<file path="src/rtl/alu_exec_ctrl.sv">
// rtl/alu_exec_ctrl.sv - 4-state ALU sequencer with 16x16 register file and psr
// Optional immediate operand path is compiled in when ALU_EXEC_CTRL_IMM_EN is defined.
module alu_exec_ctrl (
  input  logic        clk,
  input  logic        reset,
  input  logic        instr_valid,
  output logic        instr_ready,
  input  logic [4:0]  instr_op,
  input  logic [3:0]  instr_rdest,
  input  logic [3:0]  instr_rsrc,
  input  logic        instr_use_imm,
  input  logic        instr_imm_signed,
  input  logic [7:0]  instr_imm,
  output logic [15:0] alu_rdest,
  output logic [15:0] alu_rsrc,
  output logic [4:0]  alu_opcode,
  input  logic [15:0] alu_out,
  input  logic [4:0]  alu_flags,
  output logic        done,
  output logic        illegal,
  output logic [4:0]  psr,
  input  logic [3:0]  dbg_addr,
  output logic [15:0] dbg_data
);

  typedef enum logic [1:0] {S_IDLE, S_READ, S_EXEC, S_WB} state_t;

  state_t      r_state;
  logic [15:0] r_regs [16];
  logic [4:0]  r_op;
  logic [3:0]  r_rdest;
  logic [3:0]  r_rsrc;
  logic [15:0] r_alu_a;
  logic [15:0] r_alu_b;
  logic [4:0]  r_alu_op;
  logic [15:0] r_result;
  logic [4:0]  r_flags;
  logic        r_done;
  logic        r_illegal;
  logic [4:0]  r_psr;

  logic [15:0] w_opnd_b;
  logic        w_legal;
  logic        w_reg_write;
  logic        w_psr_write;

`ifdef ALU_EXEC_CTRL_IMM_EN
  logic        r_use_imm;
  logic        r_imm_signed;
  logic [7:0]  r_imm;
  logic [15:0] w_imm_ext;

  assign w_imm_ext = {{8{r_imm_signed & r_imm[7]}}, r_imm};
  assign w_opnd_b  = r_use_imm ? w_imm_ext : r_regs[r_rsrc];
`else
  // Immediate fields are accepted on the port but have no effect in this build.
  logic w_unused_imm;
  assign w_unused_imm = &{1'b0, instr_use_imm, instr_imm_signed, instr_imm};
  assign w_opnd_b     = r_regs[r_rsrc];
`endif

  assign w_legal     = (r_op <= 5'd9);
  assign w_reg_write = w_legal && (r_op != 5'd2);
  assign w_psr_write = (r_op <= 5'd2);

  assign instr_ready = (r_state == S_IDLE);
  assign alu_rdest   = r_alu_a;
  assign alu_rsrc    = r_alu_b;
  assign alu_opcode  = r_alu_op;
  assign done        = r_done;
  assign illegal     = r_illegal;
  assign psr         = r_psr;
  assign dbg_data    = r_regs[dbg_addr];

  always_ff @(posedge clk) begin
    if (reset) begin
      r_state   <= S_IDLE;
      for (int i = 0; i < 16; i++) r_regs[i] <= '0;
      r_op      <= '0;
      r_rdest   <= '0;
      r_rsrc    <= '0;
      r_alu_a   <= '0;
      r_alu_b   <= '0;
      r_alu_op  <= '0;
      r_result  <= '0;
      r_flags   <= '0;
      r_done    <= 1'b0;
      r_illegal <= 1'b0;
      r_psr     <= '0;
`ifdef ALU_EXEC_CTRL_IMM_EN
      r_use_imm    <= 1'b0;
      r_imm_signed <= 1'b0;
      r_imm        <= '0;
`endif
    end else begin
      r_done    <= 1'b0;
      r_illegal <= 1'b0;
      case (r_state)
        S_IDLE: begin
          if (instr_valid) begin
            r_op    <= instr_op;
            r_rdest <= instr_rdest;
            r_rsrc  <= instr_rsrc;
`ifdef ALU_EXEC_CTRL_IMM_EN
            r_use_imm    <= instr_use_imm;
            r_imm_signed <= instr_imm_signed;
            r_imm        <= instr_imm;
`endif
            r_state <= S_READ;
          end
        end
        S_READ: begin
          // Operand registers double as the ALU drive, so they are live only in EXEC.
          r_alu_a  <= r_regs[r_rdest];
          r_alu_b  <= w_opnd_b;
          r_alu_op <= r_op;
          r_state  <= S_EXEC;
        end
        S_EXEC: begin
          r_result  <= alu_out;
          r_flags   <= alu_flags;
          r_alu_a   <= '0;
          r_alu_b   <= '0;
          r_alu_op  <= '0;
          r_done    <= 1'b1;
          r_illegal <= !w_legal;
          r_state   <= S_WB;
        end
        S_WB: begin
          if (w_reg_write) r_regs[r_rdest] <= r_result;
          if (w_psr_write) r_psr <= r_flags;
          r_state <= S_IDLE;
        end
        default: r_state <= S_IDLE;
      endcase
    end
  end

endmodule

</file>
<file path="config.mk">
export PLATFORM = ihp-sg13g2
export DESIGN_NAME = alu_exec_ctrl
export DESIGN_NICKNAME = d
export VERILOG_FILES = /design/src/rtl/alu_exec_ctrl.sv
export SDC_FILE = /design/constraint.sdc
export NUM_CORES = 1
export LEC_CHECK = 0
export BUFFER_PORTS_ARGS = -buffer_cell sg13g2_buf_2
export CELL_PAD_IN_SITES_DETAIL_PLACEMENT = 0
export CELL_PAD_IN_SITES_GLOBAL_PLACEMENT = 1
export CORE_MARGIN = 25
export CORE_UTILIZATION = 35
export CTS_CLUSTER_DIAMETER = 120
export CTS_CLUSTER_SIZE = 7
export DETAILED_ROUTE_END_ITERATION = 16
export GPL_TIMING_DRIVEN = 0
export PLACE_DENSITY = 0.58
export SLEW_MARGIN = 10
export SYNTH_ARGS = -nofsm -noshare
export SYNTH_HDL_FRONTEND = slang
export SYNTH_SLANG_ARGS = --single-unit
</file>
<file path="constraint.sdc">
create_clock -name clk -period 2.37 [get_ports clk]
set_clock_uncertainty 0.2 [all_clocks]
set_input_delay 0.237 -clock clk [delete_from_list [all_inputs] [get_ports clk]]
set_output_delay 0.237 -clock clk [all_outputs]
set_load 0.01 [all_outputs]
</file>
# Word level (Yosys, flattened, before mapping)
# Memory sizes are Yosys's and may differ from the RTL's. A register that Yosys moved wholly into a read port is not among the register bits.
# Cells that the tools add are included.
# Widths: inputs -> output; s select.
dict set report classes {
  multipliers 0
  n_mux 19
  addsub 0
  n_eq_ne 5
  magnitude_cmp 2
  div_mod_pow 0
  bitwise_logic 1
  n_reduce_logical 8
  n_shift 0
}
# operator n
set ops {}
lappend ops {{$pmux 16 s2} 2}
lappend ops {{$mux 4} 5}
lappend ops {{$mux 16} 1}
lappend ops {{$reduce_or 16->1} 1}
lappend ops {{$pmux 5 s2} 1}
lappend ops {{$mux 1} 8}
lappend ops {{$pmux 2 s4} 1}
lappend ops {{$le 5x2->1 const B} 1}
lappend ops {{$le 5x4->1 const B} 1}
lappend ops {{$ne 5x2->1 const B} 1}
lappend ops {{$eq 2x2->1 const B} 2}
lappend ops {{$reduce_and 2->1} 2}
lappend ops {{$eq 2x1->1 const B} 1}
lappend ops {{$logic_not 2->1} 1}
lappend ops {{$mux 2} 1}
lappend ops {{$ne 2x2->1 const B} 1}
lappend ops {{$reduce_bool 2->1} 1}
lappend ops {{$reduce_or 2->1} 1}
lappend ops {{$logic_and 1x1->1} 1}
lappend ops {{$logic_not 1->1} 1}
lappend ops {{$not 1->1} 1}
dict set report word_totals {
  out_inout_bits 61
  romBits 0
  mem_count 1
  in_bits 51
  ram_bits 256
  latch_bits 0
  reg_bits 80
  elab_cells 48
}
# memory words width read_ports rd_clocked_by_memory_dff write_ports line
set mem_list {}
lappend mem_list {r_regs 16 16 3 2 16 29} ;# logic [15:0] r_regs [16];

# Longest topological paths before layout
# Gate-level depths: netlist of run 1.
dict set report depth {
  word_depth 8
  ltp_mapped 9
  ltp_nobuf 4
}

# Worst setup path before layout of run 1
# Ideal clock, no wire load.
dict set report synth_timing {
  path_kind {input-to-output}
  from {input port dbg_addr[2]}
  to {output port dbg_data[0]}
  slack_ps 783
  t_arrival_ps 1150
  required_time_ps 1933
  cell_stages 4
  n_path_buf 2
  path_cell_list {buf_1 buf_1 mux4_1 mux4_1}
}
dict set report synth_via {
  elab_chain_len 1
}
# element line
set synth_rtl {}
lappend synth_rtl {{start: declaration} 22} ;# input logic [3:0] dbg_addr,
lappend synth_rtl {{$mem_v2 16x16} n/a}
lappend synth_rtl {{end: declaration} 23} ;# output logic [15:0] dbg_data
# Every way passes these cells.

# Worst setup path after layout of run 1
dict set report layout_timing {
  from {input port dbg_addr[2]}
  to {output port dbg_data[14]}
}
# The elaborated chain is that of the path after synthesis.

==> metrics.txt, run 1 <==
total standard cell area after synthesis about 38000 um^2; Layout Nets 2343; Metal4 WL ~5.0 mm; count of endpoints failing hold in the final timing report 0; most common cell in the netlist sg13g2_dfrbpq_1; worst max-slew margin expressed relative to the limit between 70 and 80%; critical path class primary input to output pin; routed length on Metal2 59.69 mm; post-synth top area share between 40% and 50%; die footprint 143300 um^2; total length of routed wires 120.3 mm; worst-skew pair later-pin latency approximately 0.30 ns; number of detailed-route iterations in the first pass 5; static power due to leakage a little over 4000 nW; pin count of the biggest net entering global routing 9; Remaining DRCs 0; clock-pin slew on the worst setup and hold paths roughly 0.030 ns; total area of multi-input combinational cells 18390 um^2; sequential-to-total area share from yosys stat between 40 and 50%; Core Rows 86; critical-path maximum fanout 8; drt initial violations approximately 1300; parity-gate share of the synthesized area counting xor and xnor cells 0%; fillers 6241; simple logic cell fraction of the synthesized area between 10% and 20%; unrepaired setup endpoints after global routing no; maximum clock rate 425.1 MHz; Finish-stage setup viols 0; share of layout cells above drive strength 1 12.97%; timing startpoint of the critical path dbg_addr[2]; P&R area growth vs syn 21.12%; clock period minus final worst setup slack between 2 and 2.5 ns; Yosys cell types 26; Inserted Clock Buffers just under 60; IO Count ~110; total negative setup slack 0 ns; CTS Sinks 344; cells after synthesis around 1600; max-slew violation count 0; post-route fraction of the period consumed by the critical path between 90% and 100%; most frequently used flop master after synthesis sg13g2_dfrbpq_1; synthesized-area fraction occupied by ao, oa, aoi and oai cells 3.138%; Metal3 Wirelength about 55 mm; number of tap cells added at floorplan 0; setup slack on the worst flop-to-flop path around 0.10 ns; status finished clean; placeable core area ~110000 um^2; cell type contributing the most total cell area after synthesis sg13g2_dfrbpq_1; required time at the worst-slack endpoint just under 2 ns; remaining antenna violation count 0; CP startpoint kind primary input; first-pass GRT wire length 161.0 mm; Seq cells post-synth roughly 340; via count of the first global-routing pass between 15000 and 20000; Clock Tree Root sg13g2_buf_16; worst-case setup slack after placement -0.4116 ns; chip width 378.5 um; worst reg2reg path depth 9; post-CTS setup buffer count 0; number of max-fanout violations in the final report 0; top cells by area, synth sg13g2_dfrbpq_1 45%, sg13g2_mux4_1 21%, sg13g2_mux2_1 14%, sg13g2_nor2b_1 7.1%, sg13g2_buf_1 1.9%; Setup crit end kind output pin; initial core utilization 35.44%; final antenna diode count 0; count of H-tree levels built during CTS 3; mux cell area share after synthesis 35.25%; die boundary height approximately 380 um; Worst Setup Slack, final approximately 0.018 ns; largest family of logic cells by synthesized area multiplexers; Pwr per Cell Area between 300 and 400 nW/um^2; most frequent cells after synthesis 344 x sg13g2_dfrbpq_1, 297 x sg13g2_mux2_1, 295 x sg13g2_nor2b_1; Sequential cell area between 15000 and 20000 um^2; weighted congestion at the end of routability-driven global placement 0.5021; vias per std cell between 6 and 7; average cell area after synthesis approximately 23 um^2; IR Drop Worst-Case VDD approximately 4.0 mV; IO buf count 96; worst hold margin ~0.086 ns; Avg WL per Cell approximately 52 um; cell depth of the worst min-delay path 4; antenna violations before repair 1; TritonCTS clock tree done; reported max-cap violation count 0; Final HPWL DP between 90 and 100 mm; path class of the lowest-slack min-delay path primary input to register; CP Capture Point dbg_data[14]; Arrival @ worst endpoint around 1.9 ns; Bufs on Longest Clock Path 3; Critical R2R Capture alu_rdest[13]; pin slew with the least headroom to its limit roughly 0.62 ns; overall routing resource usage 10.78%; yosys warns 1; detailed-route via count 15435; GRT Residual Overflow 0
-- per-layer routing --
metal,track usage [%],part of all wire [%],vias to the layer above
Metal3,17.95,46,464
Metal2,25.33,50,7502
Metal5,0.03329,0.29,-
Metal4,0.5463,4.2,28
Metal1,-,-,7441
-- how the worst min path moves through the flow --
| stage | start | to | slack [ns] |
|---|---|---|---|
| detailed placement | r_flags[0] | r_flags[0] | 0.09 |
| floorplan | r_rsrc[3] | register | 0.07 |
| CTS | reset | alu_rsrc[7] | 0.02 |
| global route | reset | alu_rsrc[0] | 0.04 |
| finish | reset | alu_rsrc[0] | 0.09 |
| global placement | r_flags[0] | r_flags[0] | 0.09 |
-- kinds of logic after synthesis --
kind of cell / after synthesis
AOI/OAI and AO/OA: 124
buffers and inverters: 206
DFF: 344
muxes: 505
other: 1
and+or+nand+nor: 441
-- cell usage in the layout (no fill, tap or decap) --
cell type and n:
sg13g2_nand3_1 11, sg13g2_nor2_2 1, sg13g2_o21ai_1 28, sg13g2_and2_1 9, sg13g2_buf_16 79, sg13g2_buf_2 164, sg13g2_buf_1 205, sg13g2_buf_4 43
sg13g2_nand2_1 78, sg13g2_nand4_1 19, sg13g2_nor4_1 1, sg13g2_a22oi_1 34, sg13g2_dfrbpq_1 344, sg13g2_mux2_1 297, sg13g2_nand3b_1 2, sg13g2_nor2_1 14
sg13g2_a21oi_1 62, sg13g2_mux4_1 208, sg13g2_nor2b_1 295, sg13g2_or2_1 1, sg13g2_nand2b_1 2, sg13g2_tiehi 344, sg13g2_nor3_1 7, sg13g2_buf_8 10
sg13g2_nor3_2 1, sg13g2_inv_1 4, sg13g2_dlygate4sd3_1 35
-- sequential cells by signal (all words and copies together) (netlist names), named ones only --
register,flops
alu_opcode,5
alu_rdest,16
alu_rsrc,16
done,1
illegal,1
psr,5
r_flags,5
r_op,5
r_rdest,4
r_regs,256
r_result,16
r_rsrc,4
r_state,2
-- power breakdown --
group          total (mW)  internal, mW  switching [mW]
combinational        1.33         0.648           0.678
clock                6.06          4.04            2.01
sequential           7.94          7.93          0.0113
-- worst max-delay path: stages --
cell and delay (ns):
sg13g2_buf_1 0.08, sg13g2_buf_2 0.11, sg13g2_buf_2 0.22, sg13g2_buf_4 0.20
sg13g2_buf_2 0.28, sg13g2_mux4_1 0.37, sg13g2_mux4_1 0.28, sg13g2_buf_2 0.12
-- repair_timing --
action	in CTS	in global routing
resized for setup	27	4
setup endpoints to repair	36	12
endpoints found under the hold margin	43	0
hold buffers	35	0
-- through the flow --
step	util, %	std cells	cell area [um^2]	power (mW)
global placement	38.59	2060	41130	9.158
finish	42.93	2298	45750	15.32
detailed placement	39.52	2196	42120	9.279
global route	42.93	2298	45750	15.60
CTS	42.92	2298	45740	15.30
floorplan	-	1964	40260	8.837
-- cell type report --
cell class              instances  area share, %
multi-input cells            1070          40.19
tie cells                     344          5.457
inverters                       3        0.03569
clock inverters                 1        0.01190
clock buffers                  66          6.544
flip-flops and latches        344          36.84
plain buffers                 203          5.497
repair buffers                267          5.426
No activity file was read; power rests on OpenSTA's default activity.
==> inputs of run 2 (changes only) <==
==> constraint.sdc (replaced) <==
create_clock -name clk -period 2.37 [get_ports clk]
set_clock_uncertainty 0.2 [all_clocks]
set_input_delay 0.1185 -clock clk [delete_from_list [all_inputs] [get_ports clk]]
set_output_delay 0.1185 -clock clk [all_outputs]
set_load 0.01 [all_outputs]
==> metrics.txt, run 2 (synthesized netlist as in run 1, its figures left out) <==
antenna violations before repair 1; die footprint between 100000 and 150000 um^2; number of max-fanout violations in the final report 0; number of standard cells in the final layout excluding fillers about 2300; count of H-tree levels built during CTS 3; worst-skew pair later-pin latency 0.30 ns; Internal 12.62 mW; TritonCTS clock tree done; path class of the lowest-slack min-delay path register to register; Area after DPL about 42000 um^2; reported max-cap violation count 0; Critical Path Max Stage Delay 0.34 ns; first-pass GRT wire length 161.2 mm; commonest cells after routing, fill and taps aside 344 x sg13g2_dfrbpq_1, 344 x sg13g2_tiehi, 297 x sg13g2_mux2_1; setup slack on the worst flop-to-flop path ~0.12 ns; Metal3 Wirelength about 55 mm; largest delay contributor family on the critical path buffers and inverters; startpoint of the tightest hold check path r_rsrc[0]; count of endpoints failing hold in the final timing report 0; weighted congestion at the end of routability-driven global placement 0.5021; GRT Residual Overflow 0; die boundary height approximately 380 um; P&R area growth vs syn 21.21%; Bufs on Longest Clock Path 3; critical-path cell list buf_1 > buf_2 > buf_1 > buf_4 > buf_2 > mux4_1 > mux4_1 > buf_2; number of detailed-route iterations in the first pass 4; total length of routed wires 120.4 mm; Avg WL per Cell roughly 52 um; final antenna diode count 0; CTS Sinks approximately 340; critical-path maximum fanout 8; most common cell type on the critical path sg13g2_buf_2; share of layout cells above drive strength 1 approximately 13%; Combinational Power Share under 10%; worst max-slew margin expressed relative to the limit between 70% and 80%; Metal4 WL roughly 4.9 mm; number of instances in the placed design around 2200; clock period minus final worst setup slack 2.259 ns; pin slew with the least headroom to its limit 0.6077 ns; Clock Tree Root sg13g2_buf_16; total design power 15.33 mW; count of buffering cells on the critical path with inverters included 6; IO buf count 96; unrepaired setup endpoints after global routing no; register containing the most flip-flops in the final layout r_regs; maximum clock rate about 440 MHz; Pwr per Cell Area around 330 nW/um^2; switching part of the total 17.67%; vias per std cell ~6.7; max reg flops 256; max-slew violation count 0; via count of the first global-routing pass about 16000; sw power 2.709 mW; clock network fraction of design power between 30% and 40%; routed length on Metal2 59.88 mm; Remaining DRCs 0; number of tap cells added at floorplan 0; proportion of power drawn by flip-flops and latches between 50 and 60%; Layout Nets 2346; Critical R2R Capture alu_rdest[13]; cell depth of the worst min-delay path 2; remaining antenna violation count 0; IO Count around 110; initial core utilization a little over a third; CP Depth 8; Core Rows 86; IR Drop Worst-Case VDD 4.079 mV; worst reg2reg path depth 9; drt initial violations 1227; Setup crit end kind output pin; clock-pin slew on the worst setup and hold paths approximately 0.02 ns; final design instance area without fill about 46000 um^2; cell with the biggest individual delay on the critical path sg13g2_buf_1; Finish-stage setup viols 0; status finished clean; detailed-route via count ~15000; post-route fraction of the period consumed by the critical path between 90% and 100%; uppermost layer routed Metal5; CP startpoint kind primary input; overall routing resource usage between 10% and 20%; placeable core area between 100000 and 150000 um^2; required time at the worst-slack endpoint just over 2 ns; pin count of the biggest net entering global routing 9; Final HPWL DP just under 100 mm; static power due to leakage between 4000 and 5000 nW; Inserted Clock Buffers just under 60; Arrival @ worst endpoint 1.94 ns; critical path class primary input to output pin; chip width 378.5 um; post-CTS setup buffer count 0
## run 2: changes by cell type in the layout (fill, tap and decap cells not counted), sizes merged
cell,before,now
dlygate4sd3,35,38
## run 2: cell type report
| cell class | instances | area (um^2) |
|---|---|---|
| fillers | 6245 | 60790 |
| multi-input cells | 1070 | 18390 |
| flip-flops and latches | 344 | 16850 |
| clock buffers | 66 | 2994 |
| repair buffers | 270 | 2522 |
| plain buffers | 203 | 2508 |
| tie cells | 344 | 2497 |
| inverters | 3 | 16.33 |
| clock inverters | 1 | 5.443 |
## run 2: how the worst max path moves through the flow
stage | start | endpoint
2_1_floorplan | r_state[1] | r_regs[4][10]
3_3_place_gp | dbg_addr[0] | dbg_data[3]
3_5_place_dp | register | alu_rdest[1]
4_1_cts | dbg_addr[0] | dbg_data[3]
5_1_grt | dbg_addr[2] | dbg_data[3]
6_report | dbg_addr[2] | dbg_data[4]
## run 2: power by group through the flow
stage | sequential [mW] | combinational [mW] | clock (mW)
after CTS | 7.94 | 1.31 | 6.06
after floorplan | 8.00 | 0.840 | 0
after global routing | 7.94 | 1.39 | 6.27
after detailed placement | 8.00 | 1.28 | 0
after global placement | 8.00 | 1.16 | 0
final | 7.94 | 1.33 | 6.06
## run 2: what timing repair did
action                                  4_1_cts  5_1_grt
endpoints found under the setup margin       36       15
hold buffers                                 38        0
gates resized for setup                      17        7
endpoints found under the hold margin        51        0
## run 2: worst reg2reg max path, stage delays in order (launching register included)
cell	delay [ns]
sg13g2_dfrbpq_1	0.22
sg13g2_buf_2	0.15
sg13g2_buf_4	0.13
sg13g2_buf_2	0.23
sg13g2_buf_2	0.21
sg13g2_buf_2	0.24
sg13g2_buf_2	0.18
sg13g2_buf_2	0.24
sg13g2_a21oi_1	0.21
sg13g2_o21ai_1	0.11
## run 2: routing by layer
metal | global-route usage [%] | vias to the layer above
Metal3 | 17.95 | 445
Metal2 | 25.34 | 7538
Metal5 | 0.03329 | -
Metal1 | - | 7445
Metal4 | 0.5463 | 17
## run 2: per-stage QoR
stage | setup WS [ns] | hold slack, ns | TNS (ns) | utilization (%)
global route | 0.03479 | 0.1025 | 0 | 42.96
finish | 0.1105 | 0.09134 | 0 | 42.96
global placement | 0.3670 | 0.08623 | 0 | 38.59
CTS | 0.005721 | 0.09415 | 0 | 42.94
floorplan | 1.019 | 0.02191 | 0 | -
detailed placement | -0.4116 | 0.08758 | -5.845 | 39.52
==> inputs of run 3 (changes only) <==
--- a/config.mk
+++ b/config.mk
@@ -8,12 +8,14 @@
 export BUFFER_PORTS_ARGS = -buffer_cell sg13g2_buf_2
 export CELL_PAD_IN_SITES_DETAIL_PLACEMENT = 0
 export CELL_PAD_IN_SITES_GLOBAL_PLACEMENT = 1
+export CORE_ASPECT_RATIO = 0.6
 export CORE_MARGIN = 25
 export CORE_UTILIZATION = 35
 export CTS_CLUSTER_DIAMETER = 120
 export CTS_CLUSTER_SIZE = 7
 export DETAILED_ROUTE_END_ITERATION = 16
 export GPL_TIMING_DRIVEN = 0
+export HOLD_SLACK_MARGIN = 0.1
 export PLACE_DENSITY = 0.58
 export SLEW_MARGIN = 10
 export SYNTH_ARGS = -nofsm -noshare
==> metrics.txt, run 3 (synthesized netlist as in run 1, its figures left out) <==
Finish-stage setup viols 0; total design power between 15 and 20 mW; clock-pin slew on the worst setup and hold paths approximately 0.02 ns; number of max-fanout violations in the final report 0; Internal 12.63 mW; weighted congestion at the end of routability-driven global placement ~0.48; worst-skew pair later-pin latency approximately 0.3 ns; first-pass GRT wire length between 150 and 200 mm; Clock Tree Root sg13g2_buf_16; Setup crit end kind output pin; largest delay contributor family on the critical path buffers and inverters; clock period minus final worst setup slack around 2.3 ns; IO buf count 96; overall routing resource usage around 11%; switching part of the total 17.72%; Layout Nets 2357; Arrival @ worst endpoint just under 2 ns; max reg flops 256; most common cell type on the critical path sg13g2_buf_1; count of endpoints failing hold in the final timing report 0; cell with the biggest individual delay on the critical path sg13g2_buf_1; Pwr per Cell Area around 330 nW/um^2; pin slew with the least headroom to its limit approximately 0.63 ns; uppermost layer routed Metal5; max-slew violation count 0; post-route fraction of the period consumed by the critical path between 90% and 100%; remaining antenna violation count 0; worst-case setup slack after placement -0.6134 ns; number of detailed-route iterations in the first pass 5; final antenna diode count 0; IO Count between 100 and 150; sw power approximately 2.7 mW; Bufs on Longest Clock Path 3; required time at the worst-slack endpoint between 2 and 2.5 ns; final core utilization between 40 and 50%; drt initial violations roughly 910; register containing the most flip-flops in the final layout r_regs; total length of routed wires ~120 mm; GRT Residual Overflow 0; share of layout cells above drive strength 1 between 10% and 20%; antenna violations before repair 0; routed length on Metal2 slightly below 50 mm; unrepaired setup endpoints after global routing yes; die footprint around 140000 um^2; status finished clean; path class of the lowest-slack min-delay path register to register; proportion of power drawn by flip-flops and latches between 50 and 60%; clock network fraction of design power 39.7%; commonest cells after routing, fill and taps aside 344 x sg13g2_dfrbpq_1, 344 x sg13g2_tiehi, 297 x sg13g2_mux2_1; Metal4 WL about 2.5 mm; Remaining DRCs 0; die boundary height ~300 um; post-CTS setup buffer count 0; maximum clock rate ~430 MHz; placeable core area roughly 110000 um^2; reported max-cap violation count 0; count of H-tree levels built during CTS 3; IR Drop Worst-Case VDD between 4 and 5 mV; Worst Setup Slack, final 0.06150 ns; critical-path maximum fanout 8; initial core utilization between 30 and 40%; Combinational Power Share under 10%; Final HPWL DP between 90 and 100 mm; static power due to leakage a little over 4000 nW; Metal3 Wirelength between 60 and 70 mm; pin count of the biggest net entering global routing 9; CP startpoint kind primary input; Critical Path Max Stage Delay approximately 0.41 ns; detailed-route via count roughly 15000; via count of the first global-routing pass 16241; fillers just over 6000; number of tap cells added at floorplan 0; total negative setup slack 0 ns; Avg WL per Cell 52.27 um; critical path class primary input to output pin; vias per std cell 6.474; critical-path cell list buf_1 > buf_2 > buf_1 > buf_1 > buf_1 > mux4_1 > mux4_1 > buf_2; TritonCTS clock tree done; Core Rows 66; CTS Sinks approximately 340; Inserted Clock Buffers roughly 60; chip width 474.1 um; P&R area growth vs syn 21.67%; count of buffering cells on the critical path with inverters included 6; worst max-slew margin expressed relative to the limit between 70% and 80%
run 3: cell count changes in the layout (fill, tap and decap cells not counted):
cell | previous run | this run
sg13g2_buf_1 | 211 | 217
sg13g2_buf_2 | 159 | 152
sg13g2_buf_4 | 42 | 43
sg13g2_dlygate4sd3_1 | 38 | 49
run 3: power by group through the flow:
stage                     clock network, mW  registers, mW  logic, mW
after floorplan                           0           8.00      0.840
after global placement                    0           8.00       1.14
after detailed placement                  0           8.00       1.24
after CTS                              6.11           7.93       1.29
after global routing                   6.34           7.93       1.37
final                                  6.10           7.94       1.31
run 3: final cells by class:
| class | instances | area (um^2) | area share (%) |
|---|---|---|---|
| plain buffers | 203 | 2508 | 5.456 |
| clock buffers | 66 | 2994 | 6.515 |
| multi-input cells | 1070 | 18390 | 40.01 |
| tie cells | 344 | 2497 | 5.433 |
| repair buffers | 281 | 2696 | 5.867 |
| flip-flops and latches | 344 | 16850 | 36.67 |
| clock inverters | 1 | 5.443 | 0.01184 |
| inverters | 3 | 16.33 | 0.03553 |
run 3: stage by stage:
| step | hold WS, ns | instances | cell area [um^2] |
|---|---|---|---|
| floorplan | 0.02191 | 1964 | 40260 |
| global placement | 0.08811 | 2060 | 41130 |
| detailed placement | 0.08930 | 2196 | 42120 |
| CTS | 0.1015 | 2312 | 45940 |
| global route | 0.1079 | 2312 | 45960 |
| finish | 0.09712 | 2312 | 45960 |
run 3: final timing paths:
kind               start      endpoint  slack [ns]  cells after the start
max          dbg_addr[0]   dbg_data[5]        0.06                      8
min reg2reg    r_rsrc[1]     r_rsrc[1]         0.1                      2
min            r_rsrc[1]     r_rsrc[1]         0.1                      2
max reg2reg   r_state[1]  r_regs[0][5]        0.09                     11
run 3: repair_timing:
item,in CTS,in global routing
endpoints found under the hold margin,60,0
hold buffers,49,0
gates resized for setup,11,8
endpoints found under the setup margin,32,33
pin swaps,0,3
run 3: worst register-to-register path: stages, from the launching register on:
cell and delay [ns]:
sg13g2_dfrbpq_1 0.18, sg13g2_buf_8 0.08, sg13g2_and2_1 0.10, sg13g2_buf_8 0.08, sg13g2_buf_1 0.20, sg13g2_and2_1 0.14, sg13g2_buf_2 0.09, sg13g2_nand4_1 0.40
sg13g2_buf_4 0.23, sg13g2_buf_16 0.10, sg13g2_buf_1 0.17, sg13g2_mux2_1 0.18
run 3: layer usage:
layer	vias up	global-route usage [%]
Metal5	-	0.2775
Metal1	7456	-
Metal4	23	0.1609
Metal3	286	22.16
Metal2	7204	19.80
